### config.mk
export PLATFORM = asap7
export DESIGN_NAME = stage_sequencer
export DESIGN_NICKNAME = d
export VERILOG_FILES = /design/src/rtl/stage_seq_pkg.sv /design/src/rtl/stage_seq_stall_watchdog.sv /design/src/rtl/stage_sequencer.sv
export SDC_FILE = /design/constraint.sdc
export NUM_CORES = 1
export LEC_CHECK = 0
export BUFFER_PORTS_ARGS = -buffer_cell BUFx2_ASAP7_75t_R
export CAP_MARGIN = 0
export CORE_ASPECT_RATIO = 1.1
export CORE_UTILIZATION = 40
export CORNER = BC
export CTS_CLUSTER_SIZE = 12
export DETAILED_ROUTE_END_ITERATION = 8
export PLACE_DENSITY_LB_ADDON = 0.08
export SLEW_MARGIN = 5
export SYNTH_ARGS = -nofsm -noshare
export SYNTH_HDL_FRONTEND = slang
export SYNTH_SLANG_ARGS = --single-unit
export TNS_END_PERCENT = 20
### constraint.sdc
# times in ps, capacitances in fF
create_clock -name clk -period 390 [get_ports clk]
set_input_delay 39 -clock clk [delete_from_list [all_inputs] [get_ports clk]]
set_output_delay 39 -clock clk [all_outputs]
set_load 0.5 [all_outputs]
### src/rtl/stage_seq_pkg.sv
// Shared definitions for the stage sequencer: FSM state codes and default stage count.
package stage_seq_pkg;

  typedef logic [1:0] stage_seq_state_t;

  localparam stage_seq_state_t STAGE_SEQ_IDLE  = 2'd0;
  localparam stage_seq_state_t STAGE_SEQ_CLEAR = 2'd1;
  localparam stage_seq_state_t STAGE_SEQ_RUN   = 2'd2;
  localparam stage_seq_state_t STAGE_SEQ_HALT  = 2'd3;

  localparam int STAGE_SEQ_DEFAULT_STAGES = 5;

endpackage

### src/rtl/stage_seq_stall_watchdog.sv
// Consecutive-stall counter with a sticky timeout flag; built only when
// STAGE_SEQ_STALL_WATCHDOG_EN is defined.
module stall_watchdog #(
  parameter int STALL_LIMIT = 255
) (
  input  logic clk,
  input  logic reset,
  input  logic stall_cycle,
  output logic hit,
  output logic timeout
);

  localparam int CNT_W = (STALL_LIMIT < 2) ? 1 : $clog2(STALL_LIMIT + 1);

  logic [CNT_W-1:0] cnt_q, cnt_d;
  logic             timeout_q, timeout_d;

  // hit fires on the STALL_LIMIT-th consecutive stall cycle
  always_comb begin
    hit       = stall_cycle && (cnt_q == CNT_W'(STALL_LIMIT - 1));
    cnt_d     = stall_cycle ? cnt_q + CNT_W'(1) : '0;
    timeout_d = timeout_q | hit;
  end

  always_ff @(posedge clk or posedge reset) begin
    if (reset) begin
      cnt_q     <= '0;
      timeout_q <= 1'b0;
    end else begin
      cnt_q     <= cnt_d;
      timeout_q <= timeout_d;
    end
  end

  assign timeout = timeout_q;

endmodule

### src/rtl/stage_sequencer.sv
// One-hot stage token sequencer with stall, flush, stop-at-boundary and retire count.
// Optional stall watchdog: define STAGE_SEQ_STALL_WATCHDOG_EN.
module stage_sequencer
  import stage_seq_pkg::*;
#(
  parameter int NUM_STAGES  = STAGE_SEQ_DEFAULT_STAGES,
  parameter int COUNT_W     = 32,
  parameter int STALL_LIMIT = 255
) (
  input  logic                  clk,
  input  logic                  reset,
  input  logic                  run,
  input  logic [NUM_STAGES-1:0] stall,
  input  logic                  flush,
  output logic [NUM_STAGES-1:0] stage_wren,
  output logic                  stage_clear,
  output logic                  commit,
  output logic [NUM_STAGES-1:0] stage_onehot,
  output logic                  busy,
  output logic [COUNT_W-1:0]    instr_count,
  output logic                  stall_timeout
);

  localparam logic [NUM_STAGES-1:0] TOKEN_FIRST = {{(NUM_STAGES-1){1'b0}}, 1'b1};

  if (NUM_STAGES < 2 || STALL_LIMIT < 1) begin : g_bad_cfg
    $error("stage_sequencer: NUM_STAGES must be >= 2 and STALL_LIMIT >= 1");
  end

  stage_seq_state_t      state_q, state_d;
  logic [NUM_STAGES-1:0] token_q, token_d;
  logic [COUNT_W-1:0]    count_q, count_d;
  logic [NUM_STAGES-1:0] stage_wren_s;
  logic                  commit_s;
  logic                  stall_cur_s;
  logic                  wd_hit_s;

  // only the stall bit of the stage holding the token matters
  assign stall_cur_s = |(stall & token_q);

`ifdef STAGE_SEQ_STALL_WATCHDOG_EN
  logic stall_cycle_s;
  assign stall_cycle_s = (state_q == STAGE_SEQ_RUN) && !flush && stall_cur_s;

  stall_watchdog #(
    .STALL_LIMIT(STALL_LIMIT)
  ) u_stall_watchdog (
    .clk        (clk),
    .reset      (reset),
    .stall_cycle(stall_cycle_s),
    .hit        (wd_hit_s),
    .timeout    (stall_timeout)
  );
`else
  assign wd_hit_s      = 1'b0;
  assign stall_timeout = 1'b0;
`endif

  always_comb begin
    state_d      = state_q;
    token_d      = token_q;
    count_d      = count_q;
    stage_wren_s = '0;
    commit_s     = 1'b0;
    case (state_q)
      STAGE_SEQ_IDLE: begin
        token_d = TOKEN_FIRST;
        if (run) state_d = STAGE_SEQ_CLEAR;
        else     state_d = STAGE_SEQ_IDLE;
      end
      STAGE_SEQ_CLEAR: begin
        token_d = TOKEN_FIRST;
        state_d = STAGE_SEQ_RUN;
      end
      STAGE_SEQ_RUN: begin
        // flush outranks both stall and advance
        if (flush) begin
          token_d = TOKEN_FIRST;
          state_d = STAGE_SEQ_CLEAR;
        end else if (stall_cur_s) begin
          if (wd_hit_s) state_d = STAGE_SEQ_HALT;
          else          state_d = STAGE_SEQ_RUN;
        end else begin
          stage_wren_s = token_q;
          token_d      = {token_q[NUM_STAGES-2:0], token_q[NUM_STAGES-1]};
          if (token_q[NUM_STAGES-1]) begin
            commit_s = 1'b1;
            count_d  = count_q + COUNT_W'(1);
            if (!run) state_d = STAGE_SEQ_IDLE;
            else      state_d = STAGE_SEQ_RUN;
          end else begin
            state_d = STAGE_SEQ_RUN;
          end
        end
      end
      STAGE_SEQ_HALT: begin
        state_d = STAGE_SEQ_HALT;
      end
      default: begin
        state_d = STAGE_SEQ_IDLE;
        token_d = TOKEN_FIRST;
      end
    endcase
  end

  always_ff @(posedge clk or posedge reset) begin
    if (reset) begin
      state_q <= STAGE_SEQ_IDLE;
      token_q <= TOKEN_FIRST;
      count_q <= '0;
    end else begin
      state_q <= state_d;
      token_q <= token_d;
      count_q <= count_d;
    end
  end

  assign stage_wren   = stage_wren_s;
  assign commit       = commit_s;
  assign stage_clear  = (state_q == STAGE_SEQ_CLEAR);
  assign busy         = (state_q == STAGE_SEQ_CLEAR) || (state_q == STAGE_SEQ_RUN);
  assign stage_onehot = token_q;
  assign instr_count  = count_q;

endmodule

==> results.toml, run 1 <==
[cells_and_area]
stdcell_area_sq_um = 39.72
regArea_sq_um = 14.78
antennaDiodeCount = 0
syn_to_final_growth_pct = 23.71
final_common_cell = "BUFx2"
multiInputGateArea_sq_um = 14.43
fin_nets = 316
final_util_pct = 51.03
drive_gt1_share_pct = 36.36
fillers = 465
mostFrequentLayoutCells = "BUFx2 (58), INVx1 (45), DFFASRHQNx1 (39), TIEHIx1 (39), XNOR2x2 (23)"

[hold_path]
min_to = "state_q[0]"
hp-start = "run"
hp-class = "in2reg"
hold_depth = 3

[clocking]
clock_sinks = 39
h-tree-depth = 2
cts-root-buf = "BUFx2"
post_cts_resized = 0
cts_buffers = 5
clock_latency_ps = 39
clock_path_buffers = 2
cts_setup_buffers = 0
cts.clk_slew.worst_paths_ps = 27
cts_hold_buf = 0
cts_tree = "built"

[worst_setup_path]
r2r_start = "state_q[1]"
ff2ff_setup_slack_ps = 117
criticalPathCategory = "reg2out"
cp_slowest_stage_delay_ps = 70
worstPathCellList = "NOR2x1 > AND3x1 > NAND3x1 > INVx1 > BUFx2"
worstSetupStartpointType = "register"
worst_setup_path_end_kind = "primary output"
critical_path_required_ps = 351
arrival_ps = 278
rr_worst_depth = 6
reg2reg_to = "instr_count[15]"
crit_slowest_cell = "DFFASRHQNx1"
cp_max_fo = 25

[die]
dieArea_sq_um = 120.1
core_area_sq_um = 77.83
die_height_um = 11.40
ios = 55
die_w_um = 10.54
row_count = 34
initial_core_util_pct = 41.25

[power]
p_per_area_nw_per_um2 = 7420
total_power_uw = 294.7
p_leak_uw = 0.02126
ir_drop_v = 0.001845

[synthesis]
synth_top_cells_by_area = "DFFASRHQNx1 (46%), XNOR2x2 (11%), INVx1 (6.1%)"
synth.avg_cell_area_sq_um = 0.1473
synth.distinct_cells = 32
synth_seq_area_share_pct = 46.05
syn_area_sq_um = 32.11
netlist.area_leader.share_pct = 46.05
ys_warn_count = 1
yosys.area.top_type = "DFFASRHQNx1"
synth_seq_cells = 39
synthCells = 218

[global_route]
grt.overflow.total = 0
grt_usage_pct = 6.298
grt_pass1_wl_um = 970
grt_max_degree = 26
grt_pass1_vias = 2154

[route]
drt-initial-drc-count = 32
first_pass_iters = 3
wl_m3_um = 292
drt_wl_total_um = 601
antenna_violating_nets_post_route = 0
vias_per_cell = 5.822
wl_m4_um = 47
wl_per_cell_um = 1.598
vias = 2189
drc = 0
wl_m2_um = 228

[sta]
whs_ps = 12.22
min_period_ps = 316.7
drv_slew = 0
fmax_mhz = 3157
fin_setup_tns_ps = 0
finalHoldViolations = 0
rsz0062_at_grt = "false"
worst_pin_slew_ps = 147.9
skew_ps = 3.690
relSlewSlack_pct = 53.79
setup_violations = 0
finalCritPeriodShare_pct = 81.22

[status]
status = "complete, no violations"

[placement]
dpl-instance-area_sq_um = 38.87
dp_hpwl_um = 458.6
port-buffer-count = 53
gp_congestion = 0.5235

[flow_run]
max-cap-violations = 0
-- worst max-delay path: cells and delay by family, from the launching register on --
kind / cells / cell delay (ps)
buffers and inverters: 2 / 56
AND/OR/NAND/NOR: 3 / 108
flip-flops: 1 / 70
-- flip-flops by register name, summed over array words and instances, names as in the netlist --
| signal | flops |
|---|---|
| state_q | 2 |
| stage_onehot | 5 |
| instr_count | 32 |
-- where the power goes --
| part | leakage [uW] | switching, uW | internal (uW) |
|---|---|---|---|
| registers | 0.00431 | 15.2 | 115 |
| clock network | 0.000647 | 50.6 | 47.6 |
| logic | 0.0163 | 34.6 | 31.9 |
| total | 0.0213 | 100 | 194 |
-- cells by family (layout without fill, tap and decap cells) --
kind of cell,after synthesis,in the layout,share of synthesized area [%]
other cells,2,40,0.2725
buf+inv,55,107,8.719
simple gates,79,79,24.48
xor+xnor,30,30,15.26
flops,39,39,46.05
compound gates,13,13,5.223
-- synthesized netlist by cell type, drive strengths merged --
cell type	n
TIELO	1
OA21	1
NAND2	2
OR5	8
OAI21	2
INV	45
OAI22	4
AO21	2
NOR2	11
NAND3	1
XOR2	1
AND2	6
AND4	3
AND5	1
OR2	8
BUF	10
AOI22	2
OR3	14
OR4	23
TIEHI	1
OA222	1
DFFASRHQN	39
AOI21	1
XNOR2	29
AND3	2
-- metal layers --
metal  track usage [%]  vias to the layer above  part of all wire (%)
M5               2.297                        0                   5.5
M4               2.607                       37                   7.8
M3               13.08                      111                    49
M6                   0                        0                     0
M7                   0                        -                     0
M2               12.77                     1196                    38
M1                   -                      845                     -
-- stage by stage --
step           setup WS (ps)  cells
5_1_grt                58.78    376
2_1_floorplan          168.3    256
4_1_cts                69.31    376
3_5_place_dp           116.7    368
6_report               73.26    376
3_3_place_gp           120.9    368
-- cell type report --
type | instances | share of cell area, %
Sequential cell | 39 | 37.22
Inverter | 45 | 4.956
Tap cell | 68 | 4.993
Clock buffer | 7 | 1.946
Multi-Input combinational cell | 122 | 36.34
Timing Repair Buffer | 54 | 9.949
Clock inverter | 1 | 0.1836
Tie cell | 40 | 4.405
-- worst max path at each step --
stage | startpoint | to | slack [ps] | cells past startpoint
2_1_floorplan | instr_count[0] | instr_count[21] | 168 | 6
3_3_place_gp | state_q[1] | stage_wren[4] | 121 | 5
3_5_place_dp | state_q[1] | stage_wren[4] | 117 | 5
4_1_cts | state_q[1] | stage_wren[4] | 69 | 5
5_1_grt | state_q[1] | stage_wren[4] | 59 | 5
6_report | state_q[1] | commit | 73 | 5
Power figures use the tool's default switching activity.
==> run 2, diff against run 1 <==
==> constraint.sdc (replaced) <==
# times in ps, capacitances in fF
create_clock -name clk -period 320 [get_ports clk]
set_input_delay 32 -clock clk [delete_from_list [all_inputs] [get_ports clk]]
set_output_delay 32 -clock clk [all_outputs]
set_load 0.5 [all_outputs]
==> results.toml, run 2 (synthesized netlist as in run 1, its figures left out) <==
[status]
status = "complete, no violations"

[clocking]
cts_setup_buffers = 0
h-tree-depth = 2
cts.clk_slew.worst_paths_ps = 26
cts_tree = "built"
post_cts_resized = 0
clock_sinks = 39
cts_hold_buf = 0
clock_path_buffers = 2
cts_buffers = 5
clock_latency_ps = 39
cts-root-buf = "BUFx2"

[placement]
dpl-instance-area_sq_um = 39.05
dp_hpwl_um = 464.8
port-buffer-count = 53
gp_congestion = 0.5362

[die]
die_w_um = 10.54
row_count = 34
initial_core_util_pct = 41.25
ios = 55
die_height_um = 11.40
core_area_sq_um = 77.83
dieArea_sq_um = 120.1

[sta]
drv_slew = 0
finalHoldViolations = 0
setup_violations = 0
fmax_mhz = 3551
skew_ps = 3.775
rsz0062_at_grt = "false"
finalCritPeriodShare_pct = 88.00
fin_setup_tns_ps = 0
worst_pin_slew_ps = 155.8
relSlewSlack_pct = 51.30
min_period_ps = 281.6

[worst_setup_path]
cp_slowest_stage_delay_ps = 59
cp_max_fo = 21
criticalPathCategory = "reg2out"
worstSetupStartpointType = "register"
reg2reg_to = "instr_count[22]"
arrival_ps = 250
critical_path_required_ps = 288
cpMostUsedCell = "INVx1"
rr_worst_depth = 5
ff2ff_setup_slack_ps = 74
r2r_start = "instr_count[0]"
crit_slowest_cell = "NAND3x1"
worstPathCellList = "INVx1 > AOI22x1 > NAND3x1 > INVx1 > BUFx2"
worst_setup_path_end_kind = "primary output"

[hold_path]
hp-start = "run"
min_to = "state_q[0]"
hold_depth = 3
hp-class = "in2reg"

[global_route]
grt_max_degree = 25
grt_pass1_wl_um = 962
grt_usage_pct = 6.319
grt.overflow.total = 0
grt_pass1_vias = 2131

[power]
total_power_uw = 352.7
p_per_area_nw_per_um2 = 8854
ir_drop_v = 0.002294
p_leak_uw = 0.02143

[cells_and_area]
fin_nets = 318
antennaDiodeCount = 0
fillers = 483
final_common_cell = "BUFx2"
drive_gt1_share_pct = 36.77
stdcell_area_sq_um = 39.83
syn_to_final_growth_pct = 24.07
mostFrequentLayoutCells = "BUFx2 (59), INVx1 (45), DFFASRHQNx1 (39), TIEHIx1 (39), XNOR2x2 (23)"
largest_register_ffs = 32

[flow_run]
max-cap-violations = 0

[route]
drc = 0
antenna_violating_nets_post_route = 0
drt-initial-drc-count = 83
drt_wl_total_um = 602
vias = 2253
wl_per_cell_um = 1.593
first_pass_iters = 3
vias_per_cell = 5.960
run 2: cell types whose count changed in the layout (fill, tap and decap cells not counted), sizes merged:
| cell | change |
|---|---|
| BUF | +3 |
| INV | -1 |
run 2: critical path, delay by kind of cell (launching register included):
| kind | cells | cell delay (ps) |
|---|---|---|
| flip-flops | 1 | 56 |
| AO/OA/AOI/OAI | 1 | 17 |
| buffers and inverters | 3 | 71 |
| AND/OR/NAND/NOR | 1 | 59 |
run 2: layout make-up:
cell class	instances	area [sq um]	share of cell area, %
Tap cell	68	1.983	4.978
Inverter	45	1.968	4.941
Tie cell	40	1.750	4.392
Timing Repair Buffer	56	4.126	10.36
Clock buffer	8	0.7873	1.977
Multi-Input combinational cell	122	14.43	36.24
Sequential cell	39	14.78	37.12
run 2: power breakdown:
part	internal, uW	switching [uW]
Sequential	140	15.2
Clock	53.1	59.0
Combinational	40.1	45.3
run 2: worst max path at each step:
stage / startpoint / to / depth (start not counted)
finish: stage_onehot[1] / commit / 5
global route: stage_onehot[1] / commit / 5
CTS: stage_onehot[1] / commit / 5
detailed placement: instr_count[0] / instr_count[22] / 5
global placement: instr_count[0] / instr_count[22] / 5
floorplan: instr_count[0] / instr_count[21] / 6
run 2: metal layers:
metal	share of wire (%)	routed length [um]	global-route usage, %	vias to the layer above
M7	0	0	0	-
M4	8.0	48	2.607	36
M6	0	0	0	0
M1	-	-	-	849
M2	37	220	13.45	1253
M3	50	300	12.61	115
M5	5.3	32	2.297	0
run 2: stage by stage:
step                      instances  hold slack (ps)  setup WS [ps]  utilization, %
final                           378            5.270          38.39           51.18
after global routing            378            3.324          28.04           51.18
after CTS                       378            3.894          42.42           51.18
after detailed placement        370            42.06          80.91           50.17
after global placement          370            41.73          82.10           50.17
after floorplan                 256            35.07          98.35               -
==> run 3, diff against run 2 <==
--- a/config.mk
+++ b/config.mk
@@ -7,8 +7,10 @@
 export LEC_CHECK = 0
 export BUFFER_PORTS_ARGS = -buffer_cell BUFx2_ASAP7_75t_R
 export CAP_MARGIN = 0
+export CELL_PAD_IN_SITES_DETAIL_PLACEMENT = 0
+export CELL_PAD_IN_SITES_GLOBAL_PLACEMENT = 2
 export CORE_ASPECT_RATIO = 1.1
-export CORE_UTILIZATION = 40
+export CORE_UTILIZATION = 36
 export CORNER = BC
 export CTS_CLUSTER_SIZE = 12
 export DETAILED_ROUTE_END_ITERATION = 8
==> results.toml, run 3 (synthesized netlist as in run 1, its figures left out) <==
[worst_setup_path]
worstPathCellList = "NOR2x1 > AND3x1 > NAND3x1 > BUFx3 > INVx1 > BUFx2"
worst_setup_path_end_kind = "primary output"
arrival_ps = 245
worstSetupStartpointType = "register"
criticalPathCategory = "reg2out"
crit_slowest_cell = "DFFASRHQNx1"
cp_max_fo = 25
critical_path_required_ps = 288
cp_slowest_stage_delay_ps = 70
rr_worst_depth = 5

[sta]
fin_setup_tns_ps = 0
setup_violations = 0
min_period_ps = 276.7
relSlewSlack_pct = 51.83
fmax_mhz = 3615
rsz0062_at_grt = "false"
finalHoldViolations = 0
drv_slew = 0
finalCritPeriodShare_pct = 86.45
skew_ps = 3.916
whs_ps = 4.613
worst_pin_slew_ps = 154.2

[power]
sw_frac_of_total_pct = 34.40
p_per_area_nw_per_um2 = 8868
p_leak_uw = 0.02133
p_clk_share_pct = 32.3
p_seq_share_pct = 44.9
combPwrFrac_pct = 22.9
p_int_uw = 231.9
p_switching_uw = 121.6
ir_drop_v = 0.002002
total_power_uw = 353.5

[route]
drc = 0
vias_per_cell = 5.682
vias = 2165
drt_wl_total_um = 619
drt-initial-drc-count = 48
antenna_violating_nets_post_route = 0
first_pass_iters = 3
wl_per_cell_um = 1.625

[die]
initial_core_util_pct = 36.85
die_w_um = 11.00
ios = 55
dieArea_sq_um = 131.0
die_height_um = 11.90
row_count = 36
core_area_sq_um = 87.13

[global_route]
grt.overflow.total = 0
grt_usage_pct = 5.973
grt_pass1_vias = 2118
grt_pass1_wl_um = 1011
grt_max_degree = 26

[placement]
gp_congestion = 0.5252
dpl.cell_count = 373
dp_hpwl_um = 471.8
port-buffer-count = 53

[clocking]
clock_sinks = 39
post_cts_resized = 0
cts_buffers = 5
cts_tree = "built"
clock_latency_ps = 39
cts.clk_slew.worst_paths_ps = 27
clock_path_buffers = 2
cts_hold_buf = 0
cts-root-buf = "BUFx2"
cts_setup_buffers = 0
h-tree-depth = 2

[cells_and_area]
drive_gt1_share_pct = 36.57
mostFrequentLayoutCells = "BUFx2 (59), INVx1 (45), DFFASRHQNx1 (39), TIEHIx1 (39), XNOR2x2 (23)"
syn_to_final_growth_pct = 24.16
final_util_pct = 45.75
finalNonFillerCells = 381
largest_register_ffs = 32
fin_nets = 317
final_common_cell = "BUFx2"
antennaDiodeCount = 0

[hold_path]
hp-class = "in2reg"
hold_depth = 3

[status]
status = "complete, no violations"

[flow_run]
max-cap-violations = 0
[run 3: layout make-up]
cell class,count,area [sq um]
sequential,39,14.78
fill,510,47.27
inverter,45,1.968
tie,40,1.750
tap,72,2.100
clock buffer,8,0.7873
timing repair buffer,55,4.039
multi-input combinational,122,14.43
[run 3: path summary, 6_finish.rpt]
path	endpoint	startpoint	slack [ps]
hold / removal	state_q[0]	run	5
setup / recovery	stage_wren[4]	state_q[1]	43
max in group asynchronous	instr_count[11]	reset	223
setup reg to reg	instr_count[22]	instr_count[0]	76
hold reg to reg	instr_count[31]	instr_count[31]	42
min in group asynchronous	state_q[1]	reset	24
[run 3: per-layer routing]
metal	vias to the layer above	wire length [um]	global-route usage (%)
M1	848	-	-
M2	1191	245	12.81
M3	91	298	11.84
M4	35	43	2.444
M5	0	31	2.213
M6	0	0	0
M7	-	0	0
[run 3: metrics by stage]
step,worst slack (ps),cell area [sq um]
floorplan,98.35,33.77
global placement,82.26,39.07
detailed placement,79.09,39.07
CTS,41.78,39.86
global route,30.25,39.86
finish,43.34,39.86
[run 3: power groups by stage]
stage / sequential (uW) / combinational [uW] / clock [uW]
after floorplan: 158 / 64.6 / 0
after global placement: 163 / 81.6 / 0
after detailed placement: 163 / 81.5 / 0
after CTS: 159 / 81.8 / 116
after global routing: 160 / 86.5 / 120
final: 159 / 80.8 / 114
[run 3: worst max-delay path, delay by kind of cell (launching register included)]
kind	cells	cell delay, ps
buffers and inverters	3	72
flip-flops	1	70
AND/OR/NAND/NOR	3	59
